--- src/rtl/rv_cycle_controller.sv ---
// rv_cycle_controller
//   Multi-cycle control FSM for a small RISC-V style datapath. It steps
//   IDLE -> FETCH -> DECODE -> EXEC -> (MEM) -> (WB) and issues the
//   datapath strobes for each step. It counts retired instructions and
//   flags illegal opcodes.
//
// Ports
//   clk           : clock; all state changes on the rising edge
//   rst           : synchronous active-high reset
//   start         : leave IDLE and begin fetching (ignored elsewhere)
//   opcode[6:0]   : instruction opcode from the IR, sampled in DECODE
//   mem_ack       : memory finished the current request this cycle
//   S[2:0]        : current state (registered)
//   NS[2:0]       : next state (combinational)
//   mem_req       : memory request (FETCH, MEM)
//   mem_we        : memory write (MEM for STORE only)
//   ir_we         : instruction register write
//   pc_we         : program counter write
//   rf_we         : register file write
//   pc_src_branch : PC source select = branch target
//   done          : controller halted
//   err           : illegal opcode seen (sticky until rst)
//   instr_count   : retired instructions, saturating

module rv_cycle_controller #(
  parameter int CNT_W = 16
) (
  input  logic             clk,
  input  logic             rst,
  input  logic             start,
  input  logic [6:0]       opcode,
  input  logic             mem_ack,
  output logic [2:0]       S,
  output logic [2:0]       NS,
  output logic             mem_req,
  output logic             mem_we,
  output logic             ir_we,
  output logic             pc_we,
  output logic             rf_we,
  output logic             pc_src_branch,
  output logic             done,
  output logic             err,
  output logic [CNT_W-1:0] instr_count
);

  typedef enum logic [2:0] {
    ST_IDLE   = 3'd0,
    ST_FETCH  = 3'd1,
    ST_DECODE = 3'd2,
    ST_EXEC   = 3'd3,
    ST_MEM    = 3'd4,
    ST_WB     = 3'd5,
    ST_HALT   = 3'd6,
    ST_BAD    = 3'd7
  } state_e;

  typedef enum logic [2:0] {
    CL_R       = 3'd0,
    CL_I       = 3'd1,
    CL_LOAD    = 3'd2,
    CL_STORE   = 3'd3,
    CL_BRANCH  = 3'd4,
    CL_SYSTEM  = 3'd5,
    CL_ILLEGAL = 3'd6
  } cls_e;

  // Map a raw opcode onto the instruction class the FSM steers by.
  function automatic cls_e decode_class(input logic [6:0] op);
    cls_e c;
    case (op)
      7'b0110011: c = CL_R;
      7'b0010011: c = CL_I;
      7'b0000011: c = CL_LOAD;
      7'b0100011: c = CL_STORE;
      7'b1100011: c = CL_BRANCH;
      7'b1110011: c = CL_SYSTEM;
      default:    c = CL_ILLEGAL;
    endcase
    return c;
  endfunction

  state_e           state_q, state_d;
  cls_e             cls_q, cls_d;
  logic             err_q, err_d;
  logic [CNT_W-1:0] cnt_q, cnt_d;
  logic             retire_s;

  // Next-state, strobe and bookkeeping logic.
  always_comb begin
    state_d       = state_q;
    cls_d         = cls_q;
    err_d         = err_q;
    retire_s      = 1'b0;
    mem_req       = 1'b0;
    mem_we        = 1'b0;
    ir_we         = 1'b0;
    pc_we         = 1'b0;
    rf_we         = 1'b0;
    pc_src_branch = 1'b0;
    done          = 1'b0;

    case (state_q)
      ST_IDLE: begin
        if (start) begin
          state_d = ST_FETCH;
        end else begin
          state_d = ST_IDLE;
        end
      end

      ST_FETCH: begin
        // mem_req stays up until the memory acknowledges.
        mem_req = 1'b1;
        if (mem_ack) begin
          ir_we   = 1'b1;
          state_d = ST_DECODE;
        end else begin
          state_d = ST_FETCH;
        end
      end

      ST_DECODE: begin
        // The class is captured here so later states do not depend on the
        // IR still holding the same opcode.
        cls_d = decode_class(opcode);
        case (cls_d)
          CL_R, CL_I, CL_LOAD, CL_STORE, CL_BRANCH: state_d = ST_EXEC;
          CL_SYSTEM:                                state_d = ST_HALT;
          default: begin
            state_d = ST_HALT;
            err_d   = 1'b1;
          end
        endcase
      end

      ST_EXEC: begin
        case (cls_q)
          CL_R, CL_I:        state_d = ST_WB;
          CL_LOAD, CL_STORE: state_d = ST_MEM;
          CL_BRANCH: begin
            pc_we         = 1'b1;
            pc_src_branch = 1'b1;
            retire_s      = 1'b1;
            state_d       = ST_FETCH;
          end
          default: begin
            // Only reachable through a corrupted class register.
            state_d = ST_HALT;
            err_d   = 1'b1;
          end
        endcase
      end

      ST_MEM: begin
        mem_req = 1'b1;
        mem_we  = (cls_q == CL_STORE);
        if (!mem_ack) begin
          state_d = ST_MEM;
        end else if (cls_q == CL_STORE) begin
          pc_we    = 1'b1;
          retire_s = 1'b1;
          state_d  = ST_FETCH;
        end else if (cls_q == CL_LOAD) begin
          state_d = ST_WB;
        end else begin
          state_d = ST_HALT;
          err_d   = 1'b1;
        end
      end

      ST_WB: begin
        rf_we    = 1'b1;
        pc_we    = 1'b1;
        retire_s = 1'b1;
        state_d  = ST_FETCH;
      end

      ST_HALT: begin
        done    = 1'b1;
        state_d = ST_HALT;
      end

      default: begin
        // Code 7 is never entered legitimately; park in HALT and flag it.
        state_d = ST_HALT;
        err_d   = 1'b1;
      end
    endcase

    // Retired-instruction counter saturates at all-ones.
    if (retire_s && (cnt_q != {CNT_W{1'b1}})) begin
      cnt_d = cnt_q + CNT_W'(1);
    end else begin
      cnt_d = cnt_q;
    end
  end

  // State, class, error and counter registers with synchronous reset.
  always_ff @(posedge clk) begin
    if (rst) begin
      state_q <= ST_IDLE;
      cls_q   <= CL_R;
      err_q   <= 1'b0;
      cnt_q   <= {CNT_W{1'b0}};
    end else begin
      state_q <= state_d;
      cls_q   <= cls_d;
      err_q   <= err_d;
      cnt_q   <= cnt_d;
    end
  end

  assign S           = state_q;
  assign NS          = state_d;
  assign err         = err_q;
  assign instr_count = cnt_q;

endmodule

--- config.mk ---
export PLATFORM = asap7
export DESIGN_NAME = rv_cycle_controller
export DESIGN_NICKNAME = d
export VERILOG_FILES = /design/src/rtl/rv_cycle_controller.sv
export SDC_FILE = /design/constraint.sdc
export NUM_CORES = 1
export LEC_CHECK = 0
export BUFFER_PORTS_ARGS = -buffer_cell BUFx4_ASAP7_75t_R
export CAP_MARGIN = 40
export CORE_MARGIN = 1
export CORE_UTILIZATION = 30
export CORNER = TC
export CTS_BUF_LIST = BUFx16f_ASAP7_75t_R
export CTS_CLUSTER_DIAMETER = 10
export DETAILED_ROUTE_END_ITERATION = 7
export PLACE_DENSITY = 0.54
export SLEW_MARGIN = 30
export SYNTH_ARGS = -nofsm -noshare
export SYNTH_HDL_FRONTEND = slang
export SYNTH_SLANG_ARGS = --single-unit
export TNS_END_PERCENT = 10
--- constraint.sdc ---
# times in ps, capacitances in fF
create_clock -name clk -period 475 [get_ports clk]
set_input_delay 0 -clock clk [delete_from_list [all_inputs] [get_ports clk]]
set_output_delay 0 -clock clk [all_outputs]
set_load 1 [all_outputs]
--- asap7_excerpts/config.mk ---
# Some lines of asap7/config.mk
# A value set with ?= is a default, which the design's own settings replace.
export DONT_USE_CELLS          = *x1p*_ASAP7* *xp*_ASAP7*
export DONT_USE_CELLS          += SDF* ICG*
export IO_PLACER_H             ?= M4
export IO_PLACER_V             ?= M5
export MIN_ROUTING_LAYER       ?= M2
export MIN_CLK_ROUTING_LAYER   ?= M4
export MAX_ROUTING_LAYER       ?= M7
--- asap7_excerpts/tech.lef ---
# Some lines of asap7/lef/asap7_tech_1x_201209.lef
LAYER M1
  TYPE ROUTING ;
  DIRECTION VERTICAL ;
  PITCH 0.036 ;
  WIDTH 0.018 ;
END M1
LAYER M2
  TYPE ROUTING ;
  DIRECTION HORIZONTAL ;
  WIDTH 0.018 ;
  PITCH 0.045 0.036 ;
END M2
LAYER M3
  TYPE ROUTING ;
  DIRECTION VERTICAL ;
  PITCH 0.036 ;
  WIDTH 0.018 ;
END M3
LAYER M4
  TYPE ROUTING ;
  DIRECTION HORIZONTAL ;
  PITCH 0.048 ;
  WIDTH 0.024 ;
END M4
LAYER M5
  TYPE ROUTING ;
  DIRECTION VERTICAL ;
  PITCH 0.048 ;
  WIDTH 0.024 ;
END M5
LAYER M6
  TYPE ROUTING ;
  DIRECTION HORIZONTAL ;
  PITCH 0.064 ;
  WIDTH 0.032 ;
END M6
LAYER M7
  TYPE ROUTING ;
  DIRECTION VERTICAL ;
  PITCH 0.064 ;
  WIDTH 0.032 ;
  TYPE ROUTING ;
  DIRECTION VERTICAL ;
END M7
# Some lines of asap7/lef/asap7sc7p5t_28_R_1x_220121a.lef
SITE asap7sc7p5t
  CLASS CORE ;
  SIZE 0.054 BY 0.270 ;
END asap7sc7p5t
--- asap7_excerpts/setRC.tcl ---
# Some lines of asap7/setRC.tcl
# kohm/um and fF/um, for estimates until the routed wires are extracted.
set_layer_rc -layer M2 -resistance 4.62311E-02 -capacitance 1.84542E-01
set_layer_rc -layer M3 -resistance 3.63251E-02 -capacitance 1.53955E-01
set_layer_rc -layer M4 -resistance 2.03083E-02 -capacitance 1.89434E-01
set_layer_rc -layer M5 -resistance 1.93005E-02 -capacitance 1.71593E-01
set_layer_rc -layer M6 -resistance 1.18619E-02 -capacitance 1.76146E-01
set_layer_rc -layer M7 -resistance 1.25311E-02 -capacitance 1.47030E-01
set_wire_rc -signal -resistance 3.23151E-02 -capacitance 1.73323E-01
set_wire_rc -clock -resistance 5.13971E-02 -capacitance 1.44549E-01
--- asap7_excerpts/cells.lib ---
/* Excerpt of the cell library that the flow read, with its values unchanged. It holds, for a
   selection of cell families, the type with the most instances after synthesis of run 1. Some cells
   of the worst setup path after layout of run 1 are included. Delay tables are given for some arcs
   of that path, cut to the rows and columns near its slews and loads. Of an arc's conditions, only
   those that set its delay on the path are kept. Further tables are examples, with their first few
   index points only. All files have the units and conditions of the first. Everything else is left
   out. */
/* asap7/lib/NLDM/asap7sc7p5t_AO_RVT_TT_nldm_211120.lib.gz */
library (asap7sc7p5t_AO_RVT_TT_nldm_211120) {
  delay_model : table_lookup;
  capacitive_load_unit (1,ff);
  leakage_power_unit : "1pW";
  time_unit : "1ps";
  voltage_unit : "1V";
  nom_temperature : 25;
  nom_voltage : 0.7;
  operating_conditions (PVT_0P7V_25C) {
    process : 1;
    temperature : 25;
    voltage : 0.7;
  }
  cell (AO21x1_ASAP7_75t_R) {
    area : 0.08748;
    leakage_power () {
      value : 121.333;
    }
    pin (Y) {
      direction : output;
      function : "(A1 * A2) + (B)";
    }
    pin (A1) {
      direction : input;
      capacitance : 0.556025;
      rise_capacitance : 0.556025;
      fall_capacitance : 0.547479;
    }
    pin (A2) {
      direction : input;
      capacitance : 0.57002;
      rise_capacitance : 0.57002;
      fall_capacitance : 0.56961;
    }
    pin (B) {
      direction : input;
      capacitance : 0.570737;
      rise_capacitance : 0.56451;
      fall_capacitance : 0.570737;
    }
  }
}
/* asap7/lib/NLDM/asap7sc7p5t_INVBUF_RVT_TT_nldm_220122.lib.gz */
library (asap7sc7p5t_INVBUF_RVT_TT_nldm_211120) {
  power_lut_template (power_template_7x7_x1) {
    variable_1 : input_transition_time;
    variable_2 : total_output_net_capacitance;
  }
  cell (INVx1_ASAP7_75t_R) {
    area : 0.04374;
    leakage_power () {
      value : 51.1588;
    }
    pin (Y) {
      direction : output;
      function : "!A";
      internal_power () {
        related_pin : "A";
        rise_power (power_template_7x7_x1) {
          index_1 ("5, 10, 20");
          index_2 ("0.72, 1.44, 2.88");
          values ( \
            "0.121576, 0.124757, 0.126906", \
            "0.116237, 0.119238, 0.120157", \
            "0.114365, 0.116262, 0.120033" \
          );
        }
      }
    }
    pin (A) {
      direction : input;
      capacitance : 0.619928;
      rise_capacitance : 0.619928;
      fall_capacitance : 0.619647;
    }
  }
}
/* asap7/lib/NLDM/asap7sc7p5t_OA_RVT_TT_nldm_211120.lib.gz */
library (asap7sc7p5t_OA_RVT_TT_nldm_211120) {
  lu_table_template (delay_template_7x7_x1) {
    variable_1 : input_net_transition;
    variable_2 : total_output_net_capacitance;
  }
  cell (OAI21x1_ASAP7_75t_R) {
    area : 0.11664;
    pin (Y) {
      direction : output;
      function : "(!A1 * !A2) + (!B)";
      timing () {
        related_pin : "B";
        timing_sense : negative_unate;
        timing_type : combinational;
        when : "(!A1 * A2)";
        cell_rise (delay_template_7x7_x1) {
          index_1 ("5, 10, 20");
          index_2 ("0.72, 1.44, 2.88");
          values ( \
            "5.88369, 7.38164, 10.3578", \
            "7.60253, 9.22537, 12.1412", \
            "10.0604, 12.2765, 15.8883" \
          );
        }
      }
    }
    pin (A1) {
      direction : input;
      capacitance : 1.1124;
      rise_capacitance : 1.1124;
      fall_capacitance : 1.09705;
    }
    pin (A2) {
      direction : input;
      capacitance : 0.952497;
      rise_capacitance : 0.952497;
      fall_capacitance : 0.952422;
    }
    pin (B) {
      direction : input;
      capacitance : 1.25069;
      rise_capacitance : 1.24855;
      fall_capacitance : 1.25069;
    }
  }
}
/* asap7/lib/NLDM/asap7sc7p5t_SEQ_RVT_TT_nldm_220123.lib */
library (asap7sc7p5t_SEQ_RVT_TT_nldm_220123) {
  lu_table_template (delay_template_7x7) {
    variable_1 : input_net_transition;
    variable_2 : total_output_net_capacitance;
  }
  power_lut_template (passive_power_template_7x1) {
    variable_1 : input_transition_time;
  }
  cell (DFFHQNx1_ASAP7_75t_R) {
    area : 0.2916;
    leakage_power () {
      value : 229.737;
    }
    pin (QN) {
      direction : output;
      function : "IQN";
      timing () {
        related_pin : "CLK";
        timing_sense : non_unate;
        timing_type : rising_edge;
        cell_fall (delay_template_7x7) {
          index_1 ("10, 20");
          index_2 ("2.88, 5.76");
          values ( \
            "60.6831, 73.1098", \
            "63.9543, 76.3841" \
          );
        }
      }
    }
    pin (CLK) {
      direction : input;
      capacitance : 0.474736;
      rise_capacitance : 0.474467;
      fall_capacitance : 0.474736;
      internal_power () {
        when : "(!D * !QN)";
        fall_power (passive_power_template_7x1) {
          index_1 ("5, 10");
          values ( \
            "0.573837, 0.570405" \
          );
        }
      }
    }
    pin (D) {
      direction : input;
      capacitance : 0.558822;
      rise_capacitance : 0.558822;
      fall_capacitance : 0.555706;
    }
    ff (IQN,IQNN) {
      clocked_on : "CLK";
      next_state : "!D";
    }
  }
}
/* asap7/lib/NLDM/asap7sc7p5t_SIMPLE_RVT_TT_nldm_211120.lib.gz */
library (asap7sc7p5t_SIMPLE_RVT_TT_nldm_211120) {
  lu_table_template (delay_template_7x7_x1) {
    variable_1 : input_net_transition;
    variable_2 : total_output_net_capacitance;
  }
  cell (NOR2x1_ASAP7_75t_R) {
    area : 0.08748;
    leakage_power () {
      value : 82.0628;
    }
    pin (Y) {
      direction : output;
      function : "(!A * !B)";
    }
    pin (A) {
      direction : input;
      capacitance : 1.00136;
      rise_capacitance : 0.963743;
      fall_capacitance : 1.00136;
    }
    pin (B) {
      direction : input;
      capacitance : 1.01718;
      rise_capacitance : 1.01718;
      fall_capacitance : 1.01471;
    }
  }
  cell (OR4x1_ASAP7_75t_R) {
    area : 0.10206;
    pin (Y) {
      direction : output;
      function : "(A) + (B) + (C) + (D)";
      timing () {
        related_pin : "D";
        timing_sense : positive_unate;
        timing_type : combinational;
        cell_fall (delay_template_7x7_x1) {
          index_1 ("10, 20, 40");
          index_2 ("1.44, 2.88, 5.76, 11.52");
          values ( \
            "41.7428, 48.3407, 59.393, 79.099", \
            "43.6281, 50.2253, 61.2706, 80.98", \
            "47.0284, 53.5922, 64.6341, 84.3385" \
          );
        }
      }
    }
    pin (A) {
      direction : input;
      capacitance : 0.596175;
      rise_capacitance : 0.596175;
      fall_capacitance : 0.592498;
    }
    pin (B) {
      direction : input;
      capacitance : 0.551855;
      rise_capacitance : 0.541074;
      fall_capacitance : 0.551855;
    }
    pin (C) {
      direction : input;
      capacitance : 0.547777;
      rise_capacitance : 0.537029;
      fall_capacitance : 0.547777;
    }
    pin (D) {
      direction : input;
      capacitance : 0.567232;
      rise_capacitance : 0.554792;
      fall_capacitance : 0.567232;
    }
  }
  cell (OR4x2_ASAP7_75t_R) {
    area : 0.11664;
    pin (Y) {
      direction : output;
      function : "(A) + (B) + (C) + (D)";
      timing () {
        related_pin : "C";
        timing_sense : positive_unate;
        timing_type : combinational;
        cell_fall (delay_template_7x7_x1) {
          index_1 ("40, 80");
          index_2 ("1.44, 2.88, 5.76, 11.52");
          values ( \
            "51.6938, 56.399, 63.8025, 75.8111", \
            "58.6357, 63.4985, 71.0596, 83.1604" \
          );
        }
      }
    }
    pin (A) {
      direction : input;
      capacitance : 0.594252;
      rise_capacitance : 0.594252;
      fall_capacitance : 0.593237;
    }
    pin (B) {
      direction : input;
      capacitance : 0.551577;
      rise_capacitance : 0.539858;
      fall_capacitance : 0.551577;
    }
    pin (C) {
      direction : input;
      capacitance : 0.548324;
      rise_capacitance : 0.536945;
      fall_capacitance : 0.548324;
    }
    pin (D) {
      direction : input;
      capacitance : 0.565738;
      rise_capacitance : 0.553435;
      fall_capacitance : 0.565738;
    }
  }
  cell (OR5x1_ASAP7_75t_R) {
    area : 0.11664;
    pin (Y) {
      direction : output;
      function : "(A) + (B) + (C) + (D) + (E)";
      timing () {
        related_pin : "E";
        timing_sense : positive_unate;
        timing_type : combinational;
        cell_fall (delay_template_7x7_x1) {
          index_1 ("40, 80");
          index_2 ("1.44, 2.88");
          values ( \
            "56.1852, 63.4548", \
            "61.1164, 68.4875" \
          );
        }
      }
    }
    pin (A) {
      direction : input;
      capacitance : 0.516661;
      rise_capacitance : 0.516661;
      fall_capacitance : 0.515297;
    }
    pin (B) {
      direction : input;
      capacitance : 0.469667;
      rise_capacitance : 0.458156;
      fall_capacitance : 0.469667;
    }
    pin (C) {
      direction : input;
      capacitance : 0.468006;
      rise_capacitance : 0.456165;
      fall_capacitance : 0.468006;
    }
    pin (D) {
      direction : input;
      capacitance : 0.468636;
      rise_capacitance : 0.457041;
      fall_capacitance : 0.468636;
    }
    pin (E) {
      direction : input;
      capacitance : 0.505944;
      rise_capacitance : 0.493509;
      fall_capacitance : 0.505944;
    }
  }
}
* Yosys cells after proc, flatten, opt, wreduce, memory -nomap -nowiden
Index checks and enable logic that the tools add are counted.
Cells by class: add/sub/neg operators 1, $mul 0, divide/modulo/power cells 0, order comparisons 0, eq/ne operators 27, shift operators 0, muxes and demuxes 27, bitwise gates (word level) 1, reduce and logical (&&, ||, !) cells 12
Operator list (count):
- $pmux 3 s6 | 2
- $eq 3x2->1 const B | 6
- $eq 3x3->1 const B | 6
- $add 16x1->16 const B | 1
- $mux 1 | 16
- $ne 16x16->1 const B | 1
- $eq 7x6->1 const B | 2
- $eq 7x7->1 const B | 2
- $mux 3 | 4
- $ne 2x2->1 const B | 5
- $reduce_or 5->1 | 2
- $eq 3x1->1 const B | 3
- $logic_not 3->1 | 3
- $pmux 3 s3 | 1
- $eq 7x2->1 const B | 1
- $eq 7x5->1 const B | 1
- $reduce_and 6->1 | 1
- $reduce_or 2->1 | 3
- $reduce_or 6->1 | 1
- $mux 2 | 2
- $pmux 1 s4 | 1
- $reduce_or 4->1 | 1
- $pmux 1 s3 | 1
- $logic_and 1x1->1 | 1
- $not 1->1 | 1
Storage, ports and cells: flip-flop bits (word level) 23, bits in latches 0, bits in writable memories 0, ROM bits 0, input port bits 11, output and inout port bits 30, logic and storage cells 72, memories 0

* Logic depth before layout (Yosys ltp)
Gate-level depths: netlist of run 1.
depth after elaboration 7, gate-level depth with buffers 8, gate-level depth less buffers 6

* Worst setup path before layout of run 1
No wires, ideal clock.
kind flip-flop to flip-flop, start point register cnt_q[0] (netlist: instr_count[0]), end point register cnt_q[13] (netlist: instr_count[13]), arrival time 295.0 ps, required time 454.2 ps, setup slack 159.1 ps, stages on the path, launching flop included 7, buffers on the path 1, clock period less this slack 315.9 ps, cells stage by stage DFFHQNx1 -> OR4x2 -> OR4x1 -> BUFx6f -> OR5x1 -> OR4x1 -> OAI21x1
Between the ends: longest elaborated chain between the ends 2
Ends and longest elaborated chain:
- start, declared | RTL line 85 | logic [CNT_W-1:0] cnt_q, cnt_d;
- start signal, assigned | RTL line 204 | cnt_q <= {CNT_W{1'b0}};
- start signal, assigned | RTL line 209 | cnt_q <= cnt_d;
- parallel branches: the longest is 2 deep, another holds $add 16x1->16
Parallel ways; which one is timed is not known. A chain may end at the register's enable or synchronous reset.

* Worst setup path in the final report of run 1
Same ends and word-level chain as after synthesis.

* Cells and area after synthesis of run 1, for the excerpt's cell types
Cells by type:
- INVx1 | count 27, total area 1.181 µm²
- DFFHQNx1 | count 23, total area 6.707 µm²
- AO21x1 | count 13, total area 1.137 µm²
- NOR2x1 | count 13, total area 1.137 µm²
- OR4x1 | count 12, total area 1.225 µm²
- OAI21x1 | count 8, total area 0.933 µm²
- OR5x1 | count 2, total area 0.233 µm²
- OR4x2 | count 1, total area 0.117 µm²
- other types (24) | count 89, total area 9.492 µm²
- total | count 188, total area 22.162 µm²

* Cell delays on the worst setup path of the routed design of run 1
Loads are pin plus wire capacitance. Wire resistance can move a delay away from a plain table lookup.
Start of the path: kind flip-flop to flip-flop, launch clock arrival 36.2 ps
Arcs:
- DFFHQNx1 | arc CLK -> QN, edges rise -> fall, input wire delay 0.0 ps, slew at the input 11.2 ps, fanout 5, load capacitance 3.66 fF, arc delay 64.2 ps, arrival at the output 100.4 ps
- OR4x2 | arc C -> Y, edges fall -> fall, input wire delay 0.3 ps, slew at the input 41.1 ps, fanout 7, load capacitance 5.67 fF, arc delay 63.6 ps, arrival at the output 164.3 ps
- OR4x1 | arc D -> Y, edges fall -> fall, input wire delay 0.3 ps, slew at the input 33.0 ps, fanout 11, load capacitance 7.95 fF, arc delay 70.7 ps, arrival at the output 235.2 ps
- OR5x1 | arc E -> Y, edges fall -> fall, input wire delay 0.7 ps, slew at the input 65.1 ps, fanout 2, load capacitance 1.74 fF, arc delay 60.8 ps, arrival at the output 296.6 ps
- OR4x1 | arc D -> Y, edges fall -> fall, input wire delay 0.1 ps, slew at the input 24.4 ps, fanout 1, load capacitance 1.44 fF, arc delay 44.3 ps, arrival at the output 341.0 ps
- OAI21x1 | arc B -> Y, edges fall -> rise, input wire delay 0.2 ps, slew at the input 19.5 ps, fanout 1, load capacitance 0.60 fF, arc delay 9.6 ps, arrival at the output 350.8 ps
At the end point: arrival time 350.8 ps, required time 500.1 ps, setup slack 149.3 ps

==> results of run 1 <==
metal layers:
layer,GRT usage,vias up
M7,0,-
M6,0,0
M5,0.0159,0
M4,0.0236,19
M3,0.100,75
M2,0.104,908
M1,-,728
worst max path at each step:
stage / start / cells past startpoint / end / slack, ps
floorplan: instr_count[0] / 6 / instr_count[13] / 159
global placement: instr_count[0] / 5 / instr_count[13] / 147
detailed placement: instr_count[0] / 5 / instr_count[13] / 144
CTS: instr_count[0] / 5 / instr_count[13] / 150
global route: instr_count[0] / 5 / instr_count[13] / 141
finish: instr_count[0] / 5 / instr_count[13] / 149
what timing repair did:
item	in CTS	in global routing
setup buffers	0	0
hold endpoints to repair	4	0
resized for setup	0	0
hold buffers	1	0
logic make-up (layout without fill, tap and decap cells):
kind of cell / Yosys count / in the layout
simple gates: 74 / 74
compound gates: 48 / 48
buf+inv: 41 / 77
flops: 23 / 23
xor+xnor: 2 / 2
flip-flops by register name, indices dropped and copies added (netlist names):
| signal | cells |
|---|---|
| S | 3 |
| cls_q | 3 |
| instr_count | 16 |
| err | 1 |
through the flow:
stage / hold WS [ps] / util / instances
detailed placement: 36.4 / 0.380 / 281
finish: 4.63 / 0.396 / 286
global placement: 36.0 / 0.380 / 281
CTS: 4.70 / 0.396 / 286
global route: 5.28 / 0.396 / 286
floorplan: 16.0 / - / 188
worst reg2reg max path, stage delays in order, from the launching register on:
cell and delay, ps:
DFFHQNx1 64, OR4x2 64, OR4x1 71, OR5x1 61
OR4x1 44, OAI21x1 10
cells in the mapped netlist, types with 2 or more instances:
library cell	instances
NOR2x1	13
AND3x1	11
OA21x2	9
OR2x2	4
INVx3	3
BUFx4f	3
OR5x1	2
AO21x1	13
OR3x1	12
NOR3x1	2
NAND2x1	5
BUFx3	3
OAI21x1	8
OR4x1	12
OA211x2	9
INVx1	27
DFFHQNx1	23
AOI211x1	4
BUFx2	3
AOI21x1	2
AND2x2	6
AND4x1	4
power groups by stage:
stage	Clock, mW	Sequential [mW]	Combinational (mW)
floorplan	0	0.0684	0.0417
global placement	0	0.0730	0.0525
detailed placement	0	0.0732	0.0521
CTS	0.0674	0.0716	0.0526
global route	0.0685	0.0719	0.0548
finish	0.0660	0.0716	0.0521
area by class of cell:
class,count,area [um^2],area share
Multi-Input combinational cell,124,13.0,0.461
Sequential cell,23,6.71,0.237
Timing Repair Buffer,42,4.24,0.150
Tap cell,62,1.81,0.0640
Inverter,31,1.46,0.0516
Clock buffer,3,0.962,0.0341
Clock inverter,1,0.0583,0.00206
==> results.yml, run 1 <==
grt:
  grt_max_degree: 19
  grt_pass1_wl_um: 733
  overflow: 0
  gr-usage-all-layers: 0.0499
  grt_pass1_vias: 1664
yosys:
  synth.top_cell.area_share: 0.303
  synth.avg_cell_area_um2: 0.118
  syn_inst: 188
  syn_nets: 199
  yosysTopAreaCell: "DFFHQNx1"
  synth-simple-area-share: 0.324
  async_flop_share: 0
  ys_seq_area_frac: 0.303
  synth.area.top_cells: "DFFHQNx1 30%, OR4x1 5.5%, INVx1 5.3%"
  synthXorXnorAreaFrac: 0.0145
  synth_comb_area_leader: "simple AND/OR/NAND/NOR gates"
  yosys.cell_types.count: 32
  synth_ff_type: "DFFHQNx1"
  synth_compound_area_frac: 0.249
  synth_area_um2: 22.2
  synth_warnings: 1
  ys_ff_latch: 23
  synth_fa_ha_area_frac: 0
power:
  pwr_density_cell_nw_per_um2: 6710
  p_seq_frac: 0.377
  p_total_mw: 0.190
  p_clk_frac: 0.348
  combPwrFrac: 0.275
  power_switching_mw: 0.0504
  ir_drop_mv: 1.65
  netSwitchingFraction: 0.266
  leakage_nw: 28.1
  p_int_mw: 0.139
worst_setup_path:
  crit_required_ps: 500
  r2r-start: "instr_count[0]"
  crit_chain: "OR4x2 -> OR4x1 -> OR5x1 -> OR4x1 -> OAI21x1"
  end_kind: "register"
  critical-path-top-delay-family: "simple AND/OR/NAND/NOR gates"
  crit_path_top_delay_cell: "OR4x1"
  cp.buffers_inverters: 0
  r2r_end: "instr_count[13]"
  cpPeakStageDelay_ps: 71
  cpMostUsedCell: "OR4x1"
  path_class: "reg -> reg"
  r2r_setup_slack_ps: 149
  cp_max_fo: 11
  r2r_cells: 5
  critical_path_arrival_ps: 351
  worstSetupStartpointType: "register"
run:
  max_cap_violations: 0
final_layout:
  final_area_um2: 28.3
  fin_nets: 236
  layout_common_cells: "40 x BUFx4, 27 x INVx1, 23 x DFFHQNx1"
  antenna_cells: 0
  syn_to_final_growth_pct: 27.5
  nFillCells: 382
  drive_gt1_frac: 0.379
  final_common_cell: "BUFx4"
placement:
  postPlaceCellArea_um2: 27.2
  place_ws_ps: 144
  globalplace.congestion: 0.538
  io_buffers: 40
  dpl.hpwl_um: 350
timing:
  fin_skew_ps: 2.32
  finalHoldViolCount: 0
  setup_violations: 0
  setup_ws_ps: 149
  finalCritPeriodShare: 0.686
  fin_crit_ps: 326
  setup-tns-final_ps: 0
  worst_pin_slew_ps: 93.7
  fmax_mhz: 3070
  slew_violations: 0
  max-slew-margin-rel: 0.707
  rsz0062_at_grt: "false"
min_path:
  hp-class: "in -> reg"
  hold_end: "cls_q[1]"
  hold_depth: 3
  min_from: "opcode[4]"
drt:
  wl_m4_um: 38
  num_vias: 1730
  route.final.wire_length_um: 446
  drtAntennaViolNets: 0
  drc: 0
  dr.pass1.iters: 3
  viasPerCell: 6.05
  wl_m2_um: 179
  routed.top_layer: "M5"
  wl_m3_um: 213
  drt_iter0_markers: 32
  wl_per_cell_um: 1.56
clock_tree:
  cts_tree: "built"
  cts_buffers: 3
  clock_latency_ps: 37
  clockRootBuffer: "BUFx16f"
  path_clk_slew_ps: 12
  htree_levels: 1
  cts.sinks: 23
  cts_buffer_depth: 2
floorplanning:
  die_y_um: 10.6
  ios: 41
  start_util: 0.310
  die_w_um: 10.6
  coreArea_um2: 71.4
  die-area_um2: 112
  fp-row-count: 31
status:
  status: "completed"
(Power assumes the default switching activity.)
==> run 2, diff against run 1 <==
PLACE_DENSITY = 0.56   (was 0.54)
clock period = 270 ps   (was 475 ps; I/O delays follow)
==> run 2 against run 1 <==
Sequential share of layout area is 2.6 points lower. Non-clock buffer count is 36 higher. Cell area is 12% higher. Via count is 12% higher. Critical endpoint is now instr_count[4].
==> results.yml, run 2 (same netlist as run 1, synthesis figures left out) <==
drt:
  viasPerCell: 5.99
  wl_m4_um: 42
  num_vias: 1934
  route.final.wire_length_um: 499
  wl_m3_um: 241
  drt_iter0_markers: 19
  routed.top_layer: "M5"
  dr.pass1.iters: 2
  drtAntennaViolNets: 0
  drc: 0
  wl_m2_um: 200
  wl_per_cell_um: 1.54
floorplanning:
  ios: 41
  die_w_um: 10.6
  coreArea_um2: 71.4
  die-area_um2: 112
  fp-row-count: 31
  start_util: 0.310
  die_y_um: 10.6
worst_setup_path:
  critical_path_arrival_ps: 300
  r2r_cells: 6
  end_kind: "register"
  cp_max_fo: 5
  path_class: "reg -> reg"
  worstSetupStartpointType: "register"
  r2r_setup_slack_ps: 2
  r2r_end: "instr_count[4]"
  crit_required_ps: 302
  r2r-start: "instr_count[3]"
placement:
  dpl.hpwl_um: 389
  globalplace.congestion: 0.536
  io_buffers: 40
  place_ws_ps: -20.3
clock_tree:
  clock_latency_ps: 37
  cts.sinks: 23
  htree_levels: 1
  cts_buffer_depth: 2
  cts_tree: "built"
  cts_buffers: 3
  clockRootBuffer: "BUFx16f"
  path_clk_slew_ps: 11
final_layout:
  final_common_cell: "BUFx4"
  nFillCells: 379
  largest_register_ffs: 16
  multi_input_area_um2: 13.3
  layout_common_cells: "39 x BUFx4, 35 x BUFx3, 27 x INVx1"
  fin_nets: 273
  antenna_cells: 0
  seqCellArea_um2: 6.71
  drive_gt1_frac: 0.471
  syn_to_final_growth_pct: 43.4
  final_util: 0.445
grt:
  grt_pass1_wl_um: 829
  grt_max_degree: 18
  gr-usage-all-layers: 0.0562
  grt_pass1_vias: 1898
  overflow: 0
timing:
  rsz0062_at_grt: "true"
  worst_pin_slew_ps: 91.3
  fin_crit_ps: 268
  max-slew-margin-rel: 0.715
  finalCritPeriodShare: 0.992
  fmax_mhz: 3730
  setup_ws_ps: 2.11
  fin_skew_ps: 1.59
  setup_violations: 0
  finalHoldViolCount: 0
  slew_violations: 0
power:
  pwr_density_cell_nw_per_um2: 11100
  leakage_nw: 35.8
  ir_drop_mv: 2.86
min_path:
  hold_end: "cls_q[1]"
  hold_depth: 3
  min_from: "opcode[4]"
  hp-class: "in -> reg"
run:
  max_cap_violations: 0
status:
  status: "completed"
[run 2: worst max-delay path, cell delays in order (launching register included)]
cell and delay [ps]:
DFFHQNx1 52, OR4x2 51, OR4x2 54, BUFx3 24
OA21x2 26, AO21x1 21, OA211x2 34
[run 2: cell type report]
class	count	share of cell area
Tap cell	62	0.0569
Multi-Input combinational cell	125	0.417
Sequential cell	23	0.211
Inverter	31	0.0459
Timing Repair Buffer	78	0.237
Clock inverter	1	0.00184
Clock buffer	3	0.0303
[run 2: power breakdown]
part           total [mW]  internal, mW  switching (mW)
combinational       0.116        0.0677          0.0487
sequential          0.120         0.114         0.00640
clock               0.116        0.0780          0.0385
[run 2: per-stage QoR]
stage / std cells / hold WS [ps] / setup TNS [ps] / area [um^2] / power (mW)
2_1_floorplan: 188 / 16.0 / -240 / 22.2 / 0.194
3_3_place_gp: 310 / 35.6 / -81.8 / 29.8 / 0.233
3_5_place_dp: 310 / 36.4 / -113 / 29.8 / 0.233
4_1_cts: 321 / 4.66 / -0.187 / 31.5 / 0.352
5_1_grt: 323 / 5.31 / -19.4 / 31.8 / 0.362
6_report: 323 / 5.04 / 0 / 31.8 / 0.353
[run 2: metal layers]
| metal | up-vias | GRT usage |
|---|---|---|
| M1 | 805 | - |
| M2 | 1028 | 0.119 |
| M3 | 82 | 0.116 |
| M4 | 19 | 0.0221 |
| M5 | 0 | 0.0159 |
| M6 | 0 | 0 |
| M7 | - | 0 |
[run 2: repair_timing]
item / CTS / global route
resized for setup: 4 / 2
pin swaps: 6 / 9
hold buffers: 1 / 0
setup buffers: 5 / 2
endpoints found under the setup margin: 11 / 10
hold endpoints to repair: 5 / 0
gates cloned: 1 / 0
[run 2: worst max path at each step]
stage	from	slack, ps	endpoint	cells after the start
2_1_floorplan	instr_count[0]	-38	instr_count[13]	6
3_3_place_gp	instr_count[6]	-18	instr_count[13]	5
3_5_place_dp	instr_count[6]	-20	instr_count[13]	5
4_1_cts	instr_count[3]	-0.2	instr_count[13]	5
5_1_grt	instr_count[1]	-4	instr_count[13]	5
6_report	instr_count[3]	2	instr_count[4]	6
==> run 3, diff against run 2 <==
CORE_ASPECT_RATIO = 0.8   (was not set)
PLACE_DENSITY = not set   (was 0.56)
==> run 3 against run 2 <==
The flow now finishes with violations (setup timing). Cell count down 1.5%. Routed wire length up 1.6%. Non-clock buffer count up 1. Cell area rose by 0.23%. Combinational power grew 7%. Die area grew 0.20%.
==> results.yml, run 3 (same netlist as run 1, synthesis figures left out) <==
final_layout:
  final_common_cell: "BUFx4"
  layout_common_cells: "40 x BUFx4, 33 x BUFx3, 28 x INVx1"
  largest_register_ffs: 16
  final_util: 0.441
  nFillCells: 381
  syn_to_final_growth_pct: 43.7
  drive_gt1_frac: 0.473
  antenna_cells: 0
  fin_nets: 274
  final_area_um2: 31.8
  finalNonFillerCells: 318
worst_setup_path:
  r2r_setup_slack_ps: -0.5
  r2r_cells: 6
  path_class: "reg -> out"
  end_kind: "output pin"
  crit_start: "S[2]"
  r2r_end: "instr_count[7]"
  crit_required_ps: 270
  critical_path_arrival_ps: 272
  r2r-start: "instr_count[1]"
  worstSetupStartpointType: "register"
  cp_max_fo: 4
timing:
  setup_violations: 2
  fin_hold_ws_ps: 7.11
  finalCritPeriodShare: 1.01
  finalHoldViolCount: 0
  max-slew-margin-rel: 0.715
  setup_ws_ps: -1.82
  worst_pin_slew_ps: 91.2
  fin_skew_ps: 2.12
  fmax_mhz: 3680
  slew_violations: 0
  fin_crit_ps: 272
  rsz0062_at_grt: "true"
  setup-tns-final_ps: -2.35
placement:
  dp_cells: 306
  place_ws_ps: -18.2
  globalplace.congestion: 0.565
  postPlaceCellArea_um2: 29.8
  dpl.hpwl_um: 395
  io_buffers: 40
power:
  combPwrFrac: 0.344
  leakage_nw: 36.3
  netSwitchingFraction: 0.263
  p_total_mw: 0.360
  p_int_mw: 0.265
  power_switching_mw: 0.0944
  p_seq_frac: 0.337
  ir_drop_mv: 5.22
  p_clk_frac: 0.320
  pwr_density_cell_nw_per_um2: 11300
floorplanning:
  ios: 41
  die_w_um: 11.6
  start_util: 0.307
  coreArea_um2: 72.3
  fp-row-count: 28
  die_y_um: 9.69
  die-area_um2: 112
min_path:
  hp-class: "in -> reg"
  hold_end: "cls_q[1]"
  min_from: "opcode[4]"
  hold_depth: 3
drt:
  drc: 0
  drt_iter0_markers: 52
  viasPerCell: 6.20
  route.final.wire_length_um: 507
  drtAntennaViolNets: 0
  dr.pass1.iters: 4
  num_vias: 1971
  wl_per_cell_um: 1.59
run:
  max_cap_violations: 0
clock_tree:
  clockRootBuffer: "BUFx16f"
  path_clk_slew_ps: 11
  cts.sinks: 23
  cts_tree: "built"
  cts_buffers: 3
  cts_buffer_depth: 2
  clock_latency_ps: 37
  htree_levels: 1
grt:
  grt_pass1_wl_um: 824
  grt_max_degree: 19
  overflow: 0
  gr-usage-all-layers: 0.0564
  grt_pass1_vias: 1893
status:
  violations: "setup timing"
  status: "finished, violations left"
-- run 3: how the worst max path moves through the flow --
stage	endpoint	slack, ps	depth (start not counted)
after detailed placement	instr_count[7]	-18	6
after CTS	instr_count[7]	-1	6
after global placement	instr_count[7]	-14	6
final	NS[0]	-2	7
after floorplan	instr_count[13]	-38	6
after global routing	instr_count[13]	-8	5
-- run 3: metal layers --
| metal | global-route usage | wire length [um] | vias up |
|---|---|---|---|
| M3 | 0.108 | 226 | 113 |
| M1 | - | - | 807 |
| M5 | 0.0198 | 25 | 0 |
| M7 | 0 | 0 | - |
| M2 | 0.130 | 215 | 1019 |
| M6 | 0 | 0 | 0 |
| M4 | 0.0170 | 40 | 32 |
-- run 3: area by class of cell --
| cell class | instances | area, um^2 | share of cell area |
|---|---|---|---|
| clock buffers | 3 | 0.962 | 0.0302 |
| clock inverters | 1 | 0.0437 | 0.00137 |
| inverters | 31 | 1.46 | 0.0458 |
| multi-input cells | 125 | 13.3 | 0.416 |
| flip-flops and latches | 23 | 6.72 | 0.211 |
| well taps | 56 | 1.63 | 0.0513 |
| repair buffers | 79 | 7.77 | 0.244 |
-- run 3: worst max-delay path: stages, from the launching register on --
cell and delay, ps:
DFFHQNx1 69, INVx3 17, BUFx6f 21, OR3x1 34
OR3x1 35, NOR2x1 18, OR3x1 18, BUFx4 23
-- run 3: power by group through the flow --
stage               logic (mW)  registers [mW]  clock network [mW]
floorplan               0.0733           0.120                   0
global placement         0.114           0.124                   0
detailed placement       0.114           0.124                   0
CTS                      0.120           0.121               0.116
global route             0.129           0.121               0.119
finish                   0.124           0.121               0.115
-- run 3: repair_timing --
item                                   CTS  global route
setup buffers                            4             2
pin swaps                                5            11
resized for setup                        4             6
endpoints found under the hold margin    4             0
setup endpoints to repair               15            15
hold buffers                             1             0
cloned                                   1             0
